**src/rtl/srio_nwr_req_packer.sv**
```systemverilog
// Packs a user NWRITE stream into <=256-byte SRIO ireq packets, each led by a HELLO header beat.
// Optional NWR_TLAST_CHECK_EN builds a sticky user_tlast_in consistency check on err_o.
module srio_nwr_req_packer #(
   parameter logic [15:0] SRC_ID  = 16'h0001,
   parameter logic [15:0] DEST_ID = 16'h0002,
   parameter logic [1:0]  PRIO    = 2'd1
) (
   input  logic        log_clk,
   input  logic        log_rst,
   input  logic [33:0] user_addr_in,
   input  logic [3:0]  user_ftype_in,
   input  logic [3:0]  user_ttype_in,
   input  logic [11:0] user_tsize_in,
   input  logic [63:0] user_tdata_in,
   input  logic        user_tvalid_in,
   input  logic [7:0]  user_tkeep_in,
   input  logic        user_tlast_in,
   output logic        user_tready_o,
   output logic        nwr_ready_o,
   output logic        nwr_busy_o,
   output logic        nwr_done_o,
   output logic [63:0] ireq_tdata_o,
   output logic        ireq_tvalid_o,
   input  logic        ireq_tready_in,
   output logic [7:0]  ireq_tkeep_o,
   output logic        ireq_tlast_o,
   output logic [31:0] ireq_tuser_o,
   output logic        err_o
);

   typedef enum logic [1:0] {IDLE, HDR, DATA, DONE} state_t;

   state_t      state, state_nxt;
   logic [33:0] seg_addr;
   logic [3:0]  ftype, ttype;
   logic [12:0] remaining;
   logic [7:0]  tid;
   logic [5:0]  beat_cnt;
   logic [8:0]  seg_bytes, seg_round, seg_m1;
   logic [2:0]  last_n;
   logic        last_beat, data_hs, xfer_end;

   // Segment size is derived from the remaining count, which only moves on a segment's last beat
   assign seg_bytes = (remaining > 13'd256) ? 9'd256 : remaining[8:0];
   assign seg_round = seg_bytes + 9'd7;
   assign seg_m1    = seg_bytes - 9'd1;
   assign last_n    = seg_bytes[2:0];
   assign last_beat = (beat_cnt == 6'd1);
   assign data_hs   = (state == DATA) && user_tvalid_in && ireq_tready_in;
   assign xfer_end  = (remaining == {4'd0, seg_bytes});

   always_ff @(posedge log_clk) begin
      if (log_rst) begin
         state     <= IDLE;
         tid       <= 8'h00;
         seg_addr  <= '0;
         ftype     <= '0;
         ttype     <= '0;
         remaining <= '0;
         beat_cnt  <= '0;
      end else begin
         state <= state_nxt;
         case (state)
            IDLE: if (user_tvalid_in) begin
               seg_addr  <= user_addr_in;
               ftype     <= user_ftype_in;
               ttype     <= user_ttype_in;
               remaining <= {1'b0, user_tsize_in} + 13'd1;
            end
            HDR: if (ireq_tready_in) begin
               tid      <= tid + 8'd1;
               beat_cnt <= seg_round[8:3];
            end
            DATA: if (data_hs) begin
               beat_cnt <= beat_cnt - 6'd1;
               if (last_beat) begin
                  remaining <= remaining - {4'd0, seg_bytes};
                  seg_addr  <= seg_addr + 34'd256;
               end
            end
            default: ;
         endcase
      end
   end

   always_comb begin
      state_nxt     = state;
      user_tready_o = 1'b0;
      nwr_ready_o   = 1'b0;
      nwr_busy_o    = 1'b1;
      nwr_done_o    = 1'b0;
      ireq_tdata_o  = '0;
      ireq_tvalid_o = 1'b0;
      ireq_tkeep_o  = '0;
      ireq_tlast_o  = 1'b0;
      ireq_tuser_o  = {SRC_ID, DEST_ID};
      case (state)
         IDLE: begin
            nwr_ready_o  = 1'b1;
            nwr_busy_o   = 1'b0;
            ireq_tuser_o = '0;
            if (user_tvalid_in) state_nxt = HDR;
         end
         HDR: begin
            ireq_tvalid_o = 1'b1;
            ireq_tkeep_o  = 8'hff;
            ireq_tdata_o  = {tid, ftype, ttype, 1'b0, PRIO, 1'b0, seg_m1[7:0], 2'b00, seg_addr};
            if (ireq_tready_in) state_nxt = DATA;
         end
         DATA: begin
            ireq_tvalid_o = user_tvalid_in;
            user_tready_o = ireq_tready_in;
            ireq_tdata_o  = user_tdata_in;
            ireq_tkeep_o  = 8'hff;
            if (last_beat) begin
               ireq_tlast_o = 1'b1;
               ireq_tkeep_o = (last_n == 3'd0) ? 8'hff : ~(8'hff >> last_n);
            end
            if (data_hs && last_beat) state_nxt = xfer_end ? DONE : HDR;
         end
         DONE: begin
            nwr_done_o = 1'b1;
            state_nxt  = IDLE;
         end
         default: state_nxt = IDLE;
      endcase
   end

`ifdef NWR_TLAST_CHECK_EN
   logic unused_ok;
   assign unused_ok = ^{user_tkeep_in, seg_round[2:0], seg_m1[8]};

   // user_tlast_in must mark exactly the final beat of the whole transfer
   always_ff @(posedge log_clk) begin
      if (log_rst)
         err_o <= 1'b0;
      else if (data_hs && (user_tlast_in != (last_beat && xfer_end)))
         err_o <= 1'b1;
   end
`else
   logic unused_ok;
   assign unused_ok = ^{user_tkeep_in, user_tlast_in, seg_round[2:0], seg_m1[8]};
   assign err_o = 1'b0;
`endif

endmodule

```
**config.mk**
```make
export PLATFORM = asap7
export DESIGN_NAME = srio_nwr_req_packer
export DESIGN_NICKNAME = d
export VERILOG_FILES = /design/src/rtl/srio_nwr_req_packer.sv
export SDC_FILE = /design/constraint.sdc
export NUM_CORES = 1
export LEC_CHECK = 0
export BUFFER_PORTS_ARGS = -buffer_cell BUFx2_ASAP7_75t_R
export CAP_MARGIN = 10
export CORE_MARGIN = 3
export CORE_UTILIZATION = 55
export CORNER = BC
export DETAILED_ROUTE_END_ITERATION = 7
export MAX_ROUTING_LAYER = M5
export PLACE_DENSITY = 0.88
export RECOVER_POWER = 100
export SETUP_SLACK_MARGIN = 20.0
export SLEW_MARGIN = 25
export SYNTH_ARGS = -nofsm -noshare
export SYNTH_HDL_FRONTEND = slang
export SYNTH_SLANG_ARGS = --single-unit
```
**constraint.sdc**
```tcl
# times in ps, capacitances in fF
create_clock -name log_clk -period 550 [get_ports log_clk]
set_clock_uncertainty 10 [all_clocks]
set_input_delay 82.5 -clock log_clk [delete_from_list [all_inputs] [get_ports log_clk]]
set_output_delay 82.5 -clock log_clk [all_outputs]
set_load 5 [all_outputs]
```
**asap7_excerpts/config.mk**
```make
# From asap7/config.mk (excerpt)
# A value set with ?= is a default, which the design's own settings replace.
export DONT_USE_CELLS          = *x1p*_ASAP7* *xp*_ASAP7*
export DONT_USE_CELLS          += SDF* ICG*
export IO_PLACER_H             ?= M4
export IO_PLACER_V             ?= M5
export MIN_ROUTING_LAYER       ?= M2
export MIN_CLK_ROUTING_LAYER   ?= M4
export MAX_ROUTING_LAYER       ?= M7
```
**asap7_excerpts/tech.lef**
```lef
# From asap7/lef/asap7_tech_1x_201209.lef (excerpt)
LAYER M1
  TYPE ROUTING ;
  DIRECTION VERTICAL ;
  PITCH 0.036 ;
  WIDTH 0.018 ;
END M1
LAYER M2
  TYPE ROUTING ;
  DIRECTION HORIZONTAL ;
  WIDTH 0.018 ;
  PITCH 0.045 0.036 ;
END M2
LAYER M3
  TYPE ROUTING ;
  DIRECTION VERTICAL ;
  PITCH 0.036 ;
  WIDTH 0.018 ;
END M3
LAYER M4
  TYPE ROUTING ;
  DIRECTION HORIZONTAL ;
  PITCH 0.048 ;
  WIDTH 0.024 ;
END M4
LAYER M5
  TYPE ROUTING ;
  DIRECTION VERTICAL ;
  PITCH 0.048 ;
  WIDTH 0.024 ;
END M5
LAYER M6
  TYPE ROUTING ;
  DIRECTION HORIZONTAL ;
  PITCH 0.064 ;
  WIDTH 0.032 ;
END M6
LAYER M7
  TYPE ROUTING ;
  DIRECTION VERTICAL ;
  PITCH 0.064 ;
  WIDTH 0.032 ;
  TYPE ROUTING ;
  DIRECTION VERTICAL ;
END M7
# From asap7/lef/asap7sc7p5t_28_R_1x_220121a.lef (excerpt)
SITE asap7sc7p5t
  CLASS CORE ;
  SIZE 0.054 BY 0.270 ;
END asap7sc7p5t
```
**asap7_excerpts/setRC.tcl**
```tcl
# From asap7/setRC.tcl (excerpt)
# Resistance in kohm and capacitance in fF, per um of wire. Final timing uses extracted values instead.
set_layer_rc -layer M2 -resistance 4.62311E-02 -capacitance 1.84542E-01
set_layer_rc -layer M3 -resistance 3.63251E-02 -capacitance 1.53955E-01
set_layer_rc -layer M4 -resistance 2.03083E-02 -capacitance 1.89434E-01
set_layer_rc -layer M5 -resistance 1.93005E-02 -capacitance 1.71593E-01
set_layer_rc -layer M6 -resistance 1.18619E-02 -capacitance 1.76146E-01
set_layer_rc -layer M7 -resistance 1.25311E-02 -capacitance 1.47030E-01
set_wire_rc -signal -resistance 3.23151E-02 -capacitance 1.73323E-01
set_wire_rc -clock -resistance 5.13971E-02 -capacitance 1.44549E-01
```
**asap7_excerpts/cells.lib**
```liberty
/* Parts of the Liberty data used for synthesis and timing (excerpt, values as in the source).
   Cells: for some kinds of gate, the type with the most instances after synthesis of run 1. It also
   covers part of the worst setup path after synthesis of run 1. Some of that path's arcs have their
   delay table, with only the index points near the path's slews and loads. All files have the units
   and conditions of the first. Everything else is left out. */
/* asap7/lib/NLDM/asap7sc7p5t_AO_RVT_FF_nldm_211120.lib.gz */
library (asap7sc7p5t_AO_RVT_FF_nldm_211120) {
  delay_model : table_lookup;
  capacitive_load_unit (1,ff);
  leakage_power_unit : "1pW";
  time_unit : "1ps";
  voltage_unit : "1V";
  input_threshold_pct_fall : 50;
  input_threshold_pct_rise : 50;
  nom_temperature : 0;
  nom_voltage : 0.77;
  output_threshold_pct_fall : 50;
  output_threshold_pct_rise : 50;
  slew_lower_threshold_pct_fall : 10;
  slew_lower_threshold_pct_rise : 10;
  slew_upper_threshold_pct_fall : 90;
  slew_upper_threshold_pct_rise : 90;
  operating_conditions (PVT_0P77V_0C) {
    process : 1;
    temperature : 0;
    voltage : 0.77;
  }
  lu_table_template (delay_template_7x7_x1) {
    variable_1 : input_net_transition;
    variable_2 : total_output_net_capacitance;
  }
  cell (AOI21x1_ASAP7_75t_R) {
    area : 0.11664;
    pin (Y) {
      direction : output;
      function : "(!A1 * !B) + (!A2 * !B)";
      max_capacitance : 23.04;
      timing () {
        related_pin : "A1";
        timing_sense : negative_unate;
        timing_type : combinational;
        cell_fall (delay_template_7x7_x1) {
          index_1 ("10, 20, 40");
          index_2 ("0.72, 1.44");
          values ( \
            "7.69023, 9.24866", \
            "9.59539, 11.6772", \
            "11.9973, 14.7353" \
          );
        }
      }
    }
    pin (A1) {
      direction : input;
      capacitance : 1.23979;
    }
    pin (A2) {
      direction : input;
      capacitance : 1.08977;
    }
    pin (B) {
      direction : input;
      capacitance : 1.24162;
    }
  }
}
/* asap7/lib/NLDM/asap7sc7p5t_INVBUF_RVT_FF_nldm_220122.lib.gz */
library (asap7sc7p5t_INVBUF_RVT_FF_nldm_211120) {
  cell (BUFx2_ASAP7_75t_R) {
    area : 0.0729;
    leakage_power () {
      value : 86.9786;
    }
    pin (Y) {
      direction : output;
      function : "A";
      max_capacitance : 92.16;
    }
    pin (A) {
      direction : input;
      capacitance : 0.577042;
    }
  }
  cell (INVx1_ASAP7_75t_R) {
    area : 0.04374;
    leakage_power () {
      value : 32.6162;
    }
    pin (Y) {
      direction : output;
      function : "!A";
      max_capacitance : 46.08;
    }
    pin (A) {
      direction : input;
      capacitance : 0.683716;
    }
  }
}
/* asap7/lib/NLDM/asap7sc7p5t_OA_RVT_FF_nldm_211120.lib.gz */
library (asap7sc7p5t_OA_RVT_FF_nldm_211120) {
  lu_table_template (delay_template_7x7_x1) {
    variable_1 : input_net_transition;
    variable_2 : total_output_net_capacitance;
  }
  cell (OA21x2_ASAP7_75t_R) {
    area : 0.10206;
    pin (Y) {
      direction : output;
      function : "(A1 * B) + (A2 * B)";
      max_capacitance : 92.16;
      timing () {
        related_pin : "A2";
        timing_sense : positive_unate;
        timing_type : combinational;
        cell_fall (delay_template_7x7_x1) {
          index_1 ("10, 20, 40");
          index_2 ("2.88, 5.76");
          values ( \
            "20.7219, 24.8418", \
            "23.7336, 27.8441", \
            "28.526, 32.736" \
          );
        }
      }
    }
    pin (A1) {
      direction : input;
      capacitance : 0.618357;
    }
    pin (A2) {
      direction : input;
      capacitance : 0.64849;
    }
    pin (B) {
      direction : input;
      capacitance : 0.636321;
    }
  }
}
/* asap7/lib/NLDM/asap7sc7p5t_SIMPLE_RVT_FF_nldm_211120.lib.gz */
library (asap7sc7p5t_SIMPLE_RVT_FF_nldm_250407) {
  lu_table_template (delay_template_7x7) {
    variable_1 : input_net_transition;
    variable_2 : total_output_net_capacitance;
  }
  cell (AND4x1_ASAP7_75t_R) {
    area : 0.10206;
    pin (Y) {
      direction : output;
      function : "(A * B * C * D)";
      max_capacitance : 46.08;
      timing () {
        related_pin : "C";
        timing_sense : positive_unate;
        timing_type : combinational;
        cell_rise (delay_template_7x7) {
          index_1 ("20, 40, 80");
          index_2 ("1.44, 2.88, 5.76");
          values ( \
            "26.2972, 31.1271, 39.5331", \
            "28.5882, 33.5261, 42.048", \
            "32.1489, 37.1619, 45.7675" \
          );
        }
      }
    }
    pin (A) {
      direction : input;
      capacitance : 0.65759;
    }
    pin (B) {
      direction : input;
      capacitance : 0.613859;
    }
    pin (C) {
      direction : input;
      capacitance : 0.612111;
    }
    pin (D) {
      direction : input;
      capacitance : 0.630056;
    }
  }
  cell (OR4x1_ASAP7_75t_R) {
    area : 0.10206;
    pin (Y) {
      direction : output;
      function : "(A) + (B) + (C) + (D)";
      max_capacitance : 46.08;
      timing () {
        related_pin : "C";
        timing_sense : positive_unate;
        timing_type : combinational;
        cell_fall (delay_template_7x7) {
          index_1 ("10, 20");
          index_2 ("1.44, 2.88");
          values ( \
            "28.7735, 33.4832", \
            "30.5369, 35.2469" \
          );
        }
      }
    }
    pin (A) {
      direction : input;
      capacitance : 0.65693;
    }
    pin (B) {
      direction : input;
      capacitance : 0.613645;
    }
    pin (C) {
      direction : input;
      capacitance : 0.612334;
    }
    pin (D) {
      direction : input;
      capacitance : 0.630443;
    }
  }
}
/* asap7/lib/NLDM/asap7sc7p5t_SEQ_RVT_FF_nldm_220123.lib */
library (asap7sc7p5t_SEQ_RVT_FF_nldm_220123) {
  cell (DFFHQNx1_ASAP7_75t_R) {
    area : 0.2916;
    leakage_power () {
      value : 150.698;
    }
    pin (QN) {
      direction : output;
      function : "IQN";
      max_capacitance : 46.08;
    }
    pin (CLK) {
      direction : input;
      capacitance : 0.52201;
    }
    pin (D) {
      direction : input;
      capacitance : 0.62135;
    }
    ff (IQN,IQNN) {
      clocked_on : "CLK";
      next_state : "!D";
    }
  }
}
```
-- After elaboration in Yosys (flattened, before gate mapping)
Index checks and enable logic that the tools add are counted.
- $add $sub $neg: 7
- bitwise operators: 1
- reductions and logical operators: 12
- eq/ne operators: 10
- mux-type cells: 29
- shift operators: 1
- magnitude comparators: 1
- operator list (kind ; number):
    one-hot mux 64 bit (2 select lines) ; 1
    two-way mux 34 bit ; 3
    one-hot mux 34 bit (2 select lines) ; 1
    two-way mux 13 bit ; 3
    adder 34 x 9 -> 34 bit (second input constant) ; 1
    one-hot mux 13 bit (2 select lines) ; 1
    two-way mux 17 bit ; 1
    two-way mux 8 bit ; 2
    one-hot mux 8 bit (2 select lines) ; 1
    adder 12 x 1 -> 13 bit (second input constant) ; 1
    equality test 13 x 9 -> 1 bit ; 1
    > comparator 13 x 9 -> 1 bit (second input constant) ; 1
    subtractor 13 x 9 -> 13 bit ; 1
    two-way mux 6 bit ; 2
    one-hot mux 6 bit (2 select lines) ; 1
    adder 9 x 3 -> 9 bit (second input constant) ; 1
    two-way mux 9 bit ; 1
    adder 8 x 1 -> 8 bit (second input constant) ; 1
    two-way mux 2 bit ; 4
    inequality test 2 bit (second input constant) ; 4
    NOT 8 bit ; 1
    one-hot mux 2 bit (4 select lines) ; 1
    >> shifter 8 x 3 -> 8 bit (first input constant) ; 1
    subtractor 8 x 1 -> 8 bit (second input constant) ; 1
    14 further kinds ; 25
- output and inout port bits: 111
- register bits: 71
- bits of input ports: 131
- word-level logic and storage cells: 68

-- Depth between registers and ports, before layout
Gate-level depths: netlist of run 1.
- word-level depth: 7
- depth in mapped cells: 8
- mapped depth without buffers: 5

-- Worst setup path before layout of run 1
Ideal clock, no wire load.
- path kind: reg-to-output
- from: register remaining[1]
- to: output port ireq_tkeep_o[2]
- path slack: 269.0 ps
- stages on the path, launching flop included: 7
- arrival time: 188.5 ps
- required time: 457.5 ps
- buffers on the path: 1
- path through: DFFHQNx1 -> BUFx2 -> AND4x1 -> AOI21x1 -> OR4x1 -> OA21x2 -> OR2x2
- word-level cells in the longest chain between the ends: 7
- elaborated cells between the ends (all ways): 8
- RTL lines (element ; RTL line ; source):
    from (decl) ; 36 ; logic [12:0] remaining;
    from (signal assigned) ; 68 ; remaining <= {1'b0, user_tsize_in} + 13'd1;
    from (signal assigned) ; 77 ; remaining <= remaining - {4'd0, seg_bytes};
    > comparator 13 x 9 -> 1 bit ; 44 ; assign seg_bytes = (remaining > 13'd256) ? 9'd256 : remaining[8:0];
    two-way mux 9 bit (*) ; 44 ;
    >> shifter 8 x 3 -> 8 bit ; 117 ; ireq_tkeep_o = (last_n == 3'd0) ? 8'hff : ~(8'hff >> last_n);
    NOT 8 bit ; 117 ;
    two-way mux 8 bit (*) ; 117 ;
    two-way mux 8 bit (*) ; 115 ; if (last_beat) begin
    one-hot mux 8 bit (2 select lines) (*) ; 97 ; case (state)
    to (decl) ; 25 ; output logic [7:0] ireq_tkeep_o,
Mark *: on every way between the ends. The rest lies on a longest branch, timed or not.

-- Worst setup path after layout of run 1
- from: register state[0]
- to: output port ireq_tkeep_o[4]
- word-level cells in the longest chain between the ends: 2
- elaborated cells between the ends (all ways): 3
- RTL lines (element ; RTL line ; source):
    from (decl) ; 33 ; state_t state, state_nxt;
    from (signal assigned) ; 62 ; state <= state_nxt;
    equality test 2 bit or equality test 2 x 1 -> 1 bit (tied branches) ; 97 ;
    one-hot mux 8 bit (2 select lines) (*) ; 97 ;
Marks and branches as above.

-- Use of the excerpt's cells after synthesis of run 1
- cells by type (cell ; number ; total area (um2)):
    BUFx2 ; 81 ; 5.905
    INVx1 ; 73 ; 3.193
    DFFHQNx1 ; 71 ; 20.704
    OA21x2 ; 24 ; 2.449
    AOI21x1 ; 16 ; 1.866
    AND4x1 ; 14 ; 1.429
    OR4x1 ; 13 ; 1.327
    types not in the excerpt (30) ; 397 ; 43.390
    all cells ; 689 ; 80.263

-- Cell delays on the worst setup path before layout of run 1
Ideal clock, no wire load.
- path kind: reg-to-output
- clock arrival at the launching flip-flop: 0.0 ps
- arcs (cell ; timing arc ; edge in and out ; slew at the input (ps) ; output load (fF) ; cell delay (ps) ; output arrival (ps)):
    DFFHQNx1 ; CLK->QN ; rise->rise ; 0.0 ; 0.58 ; 31.5 ; 31.5
    BUFx2 ; A->Y ; rise->rise ; 11.7 ; 7.29 ; 23.3 ; 54.8
    AND4x1 ; C->Y ; rise->rise ; 24.5 ; 4.20 ; 35.5 ; 90.3
    AOI21x1 ; A1->Y ; rise->fall ; 30.9 ; 1.26 ; 12.7 ; 103.1
    OR4x1 ; C->Y ; fall->fall ; 15.5 ; 2.49 ; 33.2 ; 136.2
    OA21x2 ; A2->Y ; fall->fall ; 18.8 ; 5.57 ; 27.2 ; 163.4
    OR2x2 ; A->Y ; fall->fall ; 18.2 ; 5.00 ; 25.1 ; 188.5
- arrival time: 188.5 ps
- required time: 457.5 ps
- path slack: 269.0 ps

==> results of run 1 <==
layer usage:
layer,track usage (%),vias up
M7,-,-
M6,-,0
M5,4.45,0
M4,3.92,141
M3,16.3,553
M2,17.3,3644
M1,-,2727
worst max-delay path: stages (launching register included):
cell                  delay, ps
DFFHQNx1_ASAP7_75t_R         79
INVx1_ASAP7_75t_R            43
AND2x2_ASAP7_75t_R           63
OR4x1_ASAP7_75t_R            55
OR2x2_ASAP7_75t_R            23
OA21x2_ASAP7_75t_R           17
BUFx2_ASAP7_75t_R            19
synthesized netlist by cell type:
master and instances:
AO33x2_ASAP7_75t_R 1, OR4x1_ASAP7_75t_R 13, NAND2x1_ASAP7_75t_R 33, OR2x2_ASAP7_75t_R 35, OR3x2_ASAP7_75t_R 1, OA21x2_ASAP7_75t_R 24
AOI221x1_ASAP7_75t_R 8, AND5x1_ASAP7_75t_R 3, OR5x1_ASAP7_75t_R 4, NOR3x1_ASAP7_75t_R 3, AO211x2_ASAP7_75t_R 1, AND4x1_ASAP7_75t_R 14
NOR2x1_ASAP7_75t_R 13, BUFx3_ASAP7_75t_R 5, XOR2x2_ASAP7_75t_R 7, NAND3x1_ASAP7_75t_R 1, OAI21x1_ASAP7_75t_R 16, OA221x2_ASAP7_75t_R 1
OA211x2_ASAP7_75t_R 36, OAI22x1_ASAP7_75t_R 1, DFFHQNx1_ASAP7_75t_R 71, AO21x1_ASAP7_75t_R 40, AO22x1_ASAP7_75t_R 57, OA22x2_ASAP7_75t_R 1
BUFx2_ASAP7_75t_R 81, INVx1_ASAP7_75t_R 73, XNOR2x2_ASAP7_75t_R 14, BUFx6f_ASAP7_75t_R 1, AO221x1_ASAP7_75t_R 7, AO32x1_ASAP7_75t_R 11
AND2x2_ASAP7_75t_R 26, OR3x1_ASAP7_75t_R 33, OR4x2_ASAP7_75t_R 1, AOI21x1_ASAP7_75t_R 16, TIELOx1_ASAP7_75t_R 1, AOI211x1_ASAP7_75t_R 5
AND3x1_ASAP7_75t_R 31
state kept, by name, summed over array words and instances, names as in the netlist:
signal,cells
remaining,13
seg_addr,34
tid,8
beat_cnt,6
ftype,4
state,2
ttype,4
metrics by stage:
stage,util [%],cell area (µm²)
floorplan,-,81.6
global placement,66.2,92.5
detailed placement,66.2,92.5
CTS,67.7,94.7
global route,67.8,94.8
finish,67.8,94.8
kinds of logic (layout without fill, tap and decap cells):
| logic type | Yosys count | in the layout | synth area share [%] |
|---|---|---|---|
| compound gates | 225 | 225 | 33.7 |
| other cells | 1 | 31 | 0.0545 |
| buf+inv | 160 | 295 | 12.1 |
| flops | 71 | 71 | 25.8 |
| xor+xnor | 21 | 21 | 4.20 |
| simple gates | 211 | 211 | 24.2 |
cell usage in the layout, fill, tap and decap left out:
cell type               n
AO21x1_ASAP7_75t_R     40
OR2x2_ASAP7_75t_R      35
NOR3x1_ASAP7_75t_R      3
AO22x1_ASAP7_75t_R     57
NOR2x1_ASAP7_75t_R     13
XNOR2x2_ASAP7_75t_R    14
AOI211x1_ASAP7_75t_R    5
AO211x2_ASAP7_75t_R     1
BUFx24_ASAP7_75t_R      1
AO221x1_ASAP7_75t_R     7
BUFx12_ASAP7_75t_R      2
OA22x2_ASAP7_75t_R      1
AND4x1_ASAP7_75t_R     14
OR5x1_ASAP7_75t_R       4
OR3x1_ASAP7_75t_R      33
OR4x1_ASAP7_75t_R      13
BUFx4f_ASAP7_75t_R      1
OAI21x1_ASAP7_75t_R    16
AND5x1_ASAP7_75t_R      3
DFFHQNx1_ASAP7_75t_R   71
AOI221x1_ASAP7_75t_R    8
OR3x2_ASAP7_75t_R       1
XOR2x2_ASAP7_75t_R      7
OR4x2_ASAP7_75t_R       1
AO32x1_ASAP7_75t_R     11
AOI21x1_ASAP7_75t_R    16
BUFx4_ASAP7_75t_R       9
INVx1_ASAP7_75t_R      73
OA211x2_ASAP7_75t_R    36
OA21x2_ASAP7_75t_R     24
NAND3x1_ASAP7_75t_R     1
NAND2x1_ASAP7_75t_R    33
OAI22x1_ASAP7_75t_R     1
AND3x1_ASAP7_75t_R     31
OA221x2_ASAP7_75t_R     1
AO33x2_ASAP7_75t_R      1
BUFx2_ASAP7_75t_R     206
TIELOx1_ASAP7_75t_R    31
AND2x2_ASAP7_75t_R     26
INVx3_ASAP7_75t_R       3
path summary, 6_finish.rpt:
path | to | slack (ps) | cells after the start
setup / recovery | ireq_tkeep_o[4] | 82 | 6
hold / removal | seg_addr[28] | 37 | 1
setup reg to reg | seg_addr[31] | 169 | 7
hold reg to reg | seg_addr[28] | 37 | 1
power by group through the flow:
stage / sequential (µW) / clock, µW / combinational (µW)
3_5_place_dp: 249 / 0 / 272
5_1_grt: 244 / 175 / 283
3_3_place_gp: 249 / 0 / 268
4_1_cts: 242 / 169 / 273
6_report: 243 / 169 / 272
2_1_floorplan: 240 / 0 / 228
final cells by class:
cell class	count	area share, %
Clock inverter	3	0.231
Sequential cell	71	21.8
Tie cell	31	1.43
Tap cell	86	2.65
Timing Repair Buffer	206	15.8
Clock buffer	13	2.05
Inverter	73	3.37
Multi-Input combinational cell	457	52.6
==> metrics.csv, run 1 <==
stage;metric;value;unit
finish;layout cell share with drive strength beyond 1;43.3;%
setup_path;CP Max Fanout;65;
logic_synthesis;library cell occupying the most area in the post-synthesis netlist;DFFHQNx1_ASAP7_75t_R;
setup_path;Worst Path Required;458;ps
flow_run;max-capacitance violation count;0;
min_path;Hold Path Class;flop to flop;
clocking;clock tree from TritonCTS;done;
logic_synthesis;unique cell type count in the Yosys netlist;37;
setup_path;kind of end point of the critical path;primary output;
timing;final critical-path share of the clock period;85.1;%
detailed_routing;DRT Wirelength;2450;µm
placement;Placed Instances;922;
floorplanning;standard-cell row count;43;
detailed_routing;M3 Routed Length;1080;µm
power;PD cells;7210;nW/µm²
floorplanning;starting density of the core;57.4;%
clocking;root cell of the clock tree;BUFx4_ASAP7_75t_R;
outcome;result of the run;completed;
min_path;Hold Path Origin;seg_addr[28];
timing;Final Max Slew Viols;0;
floorplanning;DIE AREA;327;µm²
power;clock group share of total power;24.7;%
detailed_routing;number of nets still failing antenna checks after routing;0;
power;net switching power figure;246;µW
setup_path;sort of element at the start of the critical path;flop;
finish;area taken by multi-input logic gates;49.8;µm²
global_route;pin count of the biggest net entering global routing;92;
logic_synthesis;Avg Synthesized Cell Area;0.116;µm²
logic_synthesis;share of Yosys cell area claimed by the top area cell type;25.8;%
power;sw frac;36.0;%
global_route;vias in the first global route;6560;
logic_synthesis;Seq cells post-synth;71;
floorplanning;vertical die dimension;18.1;µm
finish;number of nets in the final layout;980;
timing;final hold violation count;0;
finish;fin cells;940;
finish;# fillers;752;
timing;final setup fails;0;
placement;worst setup slack before clock tree synthesis;149;ps
setup_path;worst setup path start;state[0];
placement;gp weighted congestion;0.609;
placement;post-detailed-placement half-perimeter wirelength;1970;µm
detailed_routing;top routing layer in use;M5;
floorplanning;I/O pin total;242;
logic_synthesis;post-synthesis instance total;689;
power;relative contribution of sequential cells to total power;35.5;%
logic_synthesis;Post-Syn Area;80.3;µm²
clocking;Max Buffers Root-to-Sink;2;
setup_path;critical path class;flop to primary output;
timing;worst hold slack;36.7;ps
timing;relative max-transition margin;36.5;%
detailed_routing;Pre-antenna DRT Iters;4;
detailed_routing;total number of vias;7065;
detailed_routing;vias per cell;7.52;
logic_synthesis;largest cells by area after synthesis;DFFHQNx1_ASAP7_75t_R (26%), AO22x1_ASAP7_75t_R (9.3%), BUFx2_ASAP7_75t_R (7.4%), OA211x2_ASAP7_75t_R (5.2%), AO21x1_ASAP7_75t_R (4.4%);
setup_path;critical path arrival;375;ps
detailed_routing;detailed-routing wirelength on M2;799;µm
clocking;clock-pin slew on the worst setup and hold paths;17;ps
setup_path;Worst R2R Start;state[1];
finish;antenna diode instance count;0;
detailed_routing;number of design rule violations left after detail routing;0;
global_route;first-pass GRT wire length;3590;µm
clocking;cts-stage hold buffer count;0;
global_route;total global routing track utilization;11.2;%
global_route;remaining global-route overflow;0;
power;Lkg Pwr;0.0568;µW
clocking;Post-CTS Setup Bufs;0;
power;largest voltage drop on the vdd net;0.00235;V
clocking;Clock Latency Late Sink;47;ps
clocking;Gates resized, CTS repair;0;
finish;area added between synthesis and finish;18.1;%
logic_synthesis;fraction of the yosys area taken by sequential cells;25.8;%
floorplanning;width of the die;18.1;µm
finish;sequential cell area in the final layout;20.7;µm²
timing;final critical-path required period;468;ps
detailed_routing;final routed wire length divided by cell count;2.61;µm
power;Overall Power;683;µW
logic_synthesis;Yosys warnings;1;
detailed_routing;wire length on M4;364;µm
detailed_routing;initial drt markers;152;
clocking;# H-tree levels;3;
clocking;number of sinks on the clock net;71;
power;internal portion of total power;437;µW
timing;pin slew with the least headroom to its limit;203;ps
timing;slack of the critical path;82.2;ps
floorplanning;core area;140;µm²
timing;RSZ-0062 raised after global routing;false;
power;combinational group share of total power;39.8;%
clocking;Num CTS Buffers;9;
placement;I/O Buffers;201;
timing;post-route setup TNS;0;ps
timing;peak clock frequency supported by timing;2140;MHz
No activity file was read; power rests on OpenSTA's default activity.
==> run 2: changes to the inputs <==
--- a/config.mk
+++ b/config.mk
@@ -12,7 +12,7 @@
 export CORNER = BC
 export DETAILED_ROUTE_END_ITERATION = 7
 export MAX_ROUTING_LAYER = M5
-export PLACE_DENSITY = 0.88
+export PLACE_DENSITY = 0.9
 export RECOVER_POWER = 100
 export SETUP_SLACK_MARGIN = 20.0
 export SLEW_MARGIN = 25
==> run 2 against run 1 <==
Net effect:
- clock power shrank 31%
- final area is 0.95% lower
- fmax grew 1.6%
- register-to-register slack better by 20 ps
- sequential share of layout area rose by 0.21 points
- sequential power about the same
- power shrank 7.7%
- utilization fell by 0.65 points
- first-iteration DRC count grew 16%
- setup slack better by 7.6 ps
- highest routed layer unchanged
==> metrics.csv, run 2 (synthesis results as in run 1) <==
stage;metric;value;unit
floorplanning;vertical die dimension;18.1;µm
clocking;Num CTS Buffers;9;
detailed_routing;number of nets still failing antenna checks after routing;0;
timing;Final Max Slew Viols;0;
setup_path;top cell family by delay on the critical path;simple AND/OR/NAND/NOR gates;
outcome;result of the run;completed;
floorplanning;standard-cell row count;43;
flow_run;max-capacitance violation count;0;
clocking;Max Buffers Root-to-Sink;2;
min_path;Hold Path Class;flop to flop;
finish;layout cell share with drive strength beyond 1;43.1;%
setup_path;kind of end point of the critical path;primary output;
power;largest voltage drop on the vdd net;0.00235;V
setup_path;Worst Path Required;458;ps
placement;I/O Buffers;201;
timing;final hold violation count;0;
setup_path;number of buffers and inverters on the critical path;2;
timing;relative max-transition margin;37.0;%
setup_path;Critical R2R Capture;seg_addr[31];
setup_path;critical path arrival;368;ps
power;relative contribution of sequential cells to total power;38.5;%
setup_path;reg2reg path depth;6;
clocking;clock-pin slew on the worst setup and hold paths;16;ps
finish;max reg flops;34;
timing;peak clock frequency supported by timing;2170;MHz
setup_path;critical path class;flop to primary output;
min_path;depth of the worst hold-timing path;1;
clocking;Clock Latency Late Sink;47;ps
floorplanning;I/O pin total;242;
clocking;Post-CTS Setup Bufs;0;
setup_path;Worst R2R Start;state[1];
min_path;end point of the worst hold path;seg_addr[28];
clocking;cts-stage hold buffer count;0;
detailed_routing;initial drt markers;177;
global_route;pin count of the biggest net entering global routing;66;
power;internal portion of total power;394;µW
clocking;root cell of the clock tree;BUFx4_ASAP7_75t_R;
min_path;Hold Path Origin;seg_addr[28];
clocking;# H-tree levels;3;
finish;area added between synthesis and finish;16.9;%
timing;worst hold slack;36.5;ps
setup_path;Register-to-Register Setup Slack;189;ps
global_route;total global routing track utilization;10.8;%
timing;final critical-path required period;460;ps
setup_path;CP Max Fanout;65;
finish;largest registers;seg_addr x34, remaining x13, tid x8;
setup_path;crit-path max cell delay;78;ps
clocking;clock tree from TritonCTS;done;
finish;Top reg by flops;seg_addr;
detailed_routing;vias per cell;7.44;
placement;gp weighted congestion;0.640;
global_route;vias in the first global route;6158;
setup_path;number of cells on the critical path;6;
floorplanning;DIE AREA;327;µm²
timing;post-route setup TNS;0;ps
detailed_routing;DRT Wirelength;2380;µm
timing;pin slew with the least headroom to its limit;202;ps
finish;most common cell after layout, fill and taps aside;BUFx2_ASAP7_75t_R;
setup_path;cell-by-cell listing of the critical path;INVx1 > AND2x2 > OR4x1 > OR2x2 > OA21x2 > BUFx2;
finish;number of nets in the final layout;979;
floorplanning;core area;140;µm²
global_route;first-pass GRT wire length;3430;µm
global_route;remaining global-route overflow;0;
power;PD cells;6720;nW/µm²
power;clock group share of total power;18.6;%
detailed_routing;Pre-antenna DRT Iters;4;
power;sw frac;37.4;%
clocking;number of sinks on the clock net;71;
finish;most frequent cells in the layout;BUFx2_ASAP7_75t_R (208), INVx1_ASAP7_75t_R (73), DFFHQNx1_ASAP7_75t_R (71);
power;Lkg Pwr;0.0558;µW
detailed_routing;number of design rule violations left after detail routing;0;
placement;post-detailed-placement half-perimeter wirelength;1930;µm
setup_path;sort of element at the start of the critical path;flop;
timing;RSZ-0062 raised after global routing;false;
floorplanning;width of the die;18.1;µm
power;combinational group share of total power;42.9;%
timing;final critical-path share of the clock period;83.7;%
finish;# fillers;818;
power;net switching power figure;236;µW
clocking;Gates resized, CTS repair;0;
timing;final setup fails;0;
setup_path;slowest CP cell;DFFHQNx1_ASAP7_75t_R;
floorplanning;starting density of the core;57.4;%
detailed_routing;total number of vias;6971;
finish;antenna diode instance count;0;
detailed_routing;final routed wire length divided by cell count;2.54;µm
-- run 2: changes by cell type in the layout (fill, tap and decap cells not counted) --
cell                change
BUFx2_ASAP7_75t_R       +2
BUFx24_ASAP7_75t_R      -1
INVx3_ASAP7_75t_R       -2
BUFx12_ASAP7_75t_R      -2
-- run 2: power by group through the flow --
| stage | logic (µW) | registers (µW) | clock network, µW |
|---|---|---|---|
| 2_1_floorplan | 228 | 240 | 0 |
| 3_3_place_gp | 268 | 249 | 0 |
| 3_5_place_dp | 270 | 249 | 0 |
| 4_1_cts | 271 | 243 | 117 |
| 5_1_grt | 282 | 244 | 123 |
| 6_report | 270 | 243 | 117 |
-- run 2: layer usage --
metal,GRT usage (%),vias to the layer above,routed length (µm)
M1,-,2723,-
M2,17.8,3558,832
M3,14.9,551,985
M4,3.47,139,343
M5,4.45,0,214
M6,-,0,0
M7,-,-,0
-- run 2: worst register-to-register path: stages, from the launching register on --
cell and delay (ps):
DFFHQNx1_ASAP7_75t_R 71, INVx1_ASAP7_75t_R 62, AND2x2_ASAP7_75t_R 77, BUFx2_ASAP7_75t_R 56
AND5x1_ASAP7_75t_R 38, AO32x1_ASAP7_75t_R 18, AO221x1_ASAP7_75t_R 21
-- run 2: how the worst max path moves through the flow --
| stage | start | slack [ps] | to |
|---|---|---|---|
| after floorplan | remaining[1] | 269 | ireq_tkeep_o[2] |
| after global placement | state[0] | 153 | ireq_tkeep_o[4] |
| after detailed placement | state[0] | 153 | ireq_tkeep_o[4] |
| after CTS | state[0] | 101 | ireq_tkeep_o[4] |
| after global routing | state[0] | 77 | ireq_tkeep_o[6] |
| final | state[0] | 90 | ireq_tkeep_o[6] |
-- run 2: cell type report --
cell class	count	area (µm²)	area share, %
multi-input cells	457	49.8	53.1
flip-flops and latches	71	20.7	22.1
repair buffers	205	14.9	15.9
inverters	73	3.19	3.40
well taps	86	2.51	2.67
tie cells	31	1.36	1.44
clock buffers	13	1.25	1.34
clock inverters	1	0.0729	0.0777
-- run 2: metrics by stage --
step           total power, µW  instances  setup WS, ps  utilization, %  instance area, µm²
2_1_floorplan              468        719           269               -                81.6
3_3_place_gp               517        923           153            66.2                92.6
3_5_place_dp               519        923           153            66.2                92.6
4_1_cts                    631        937           101            67.2                93.9
5_1_grt                    649        937          76.7            67.1                93.9
6_report                   630        937          89.8            67.1                93.9
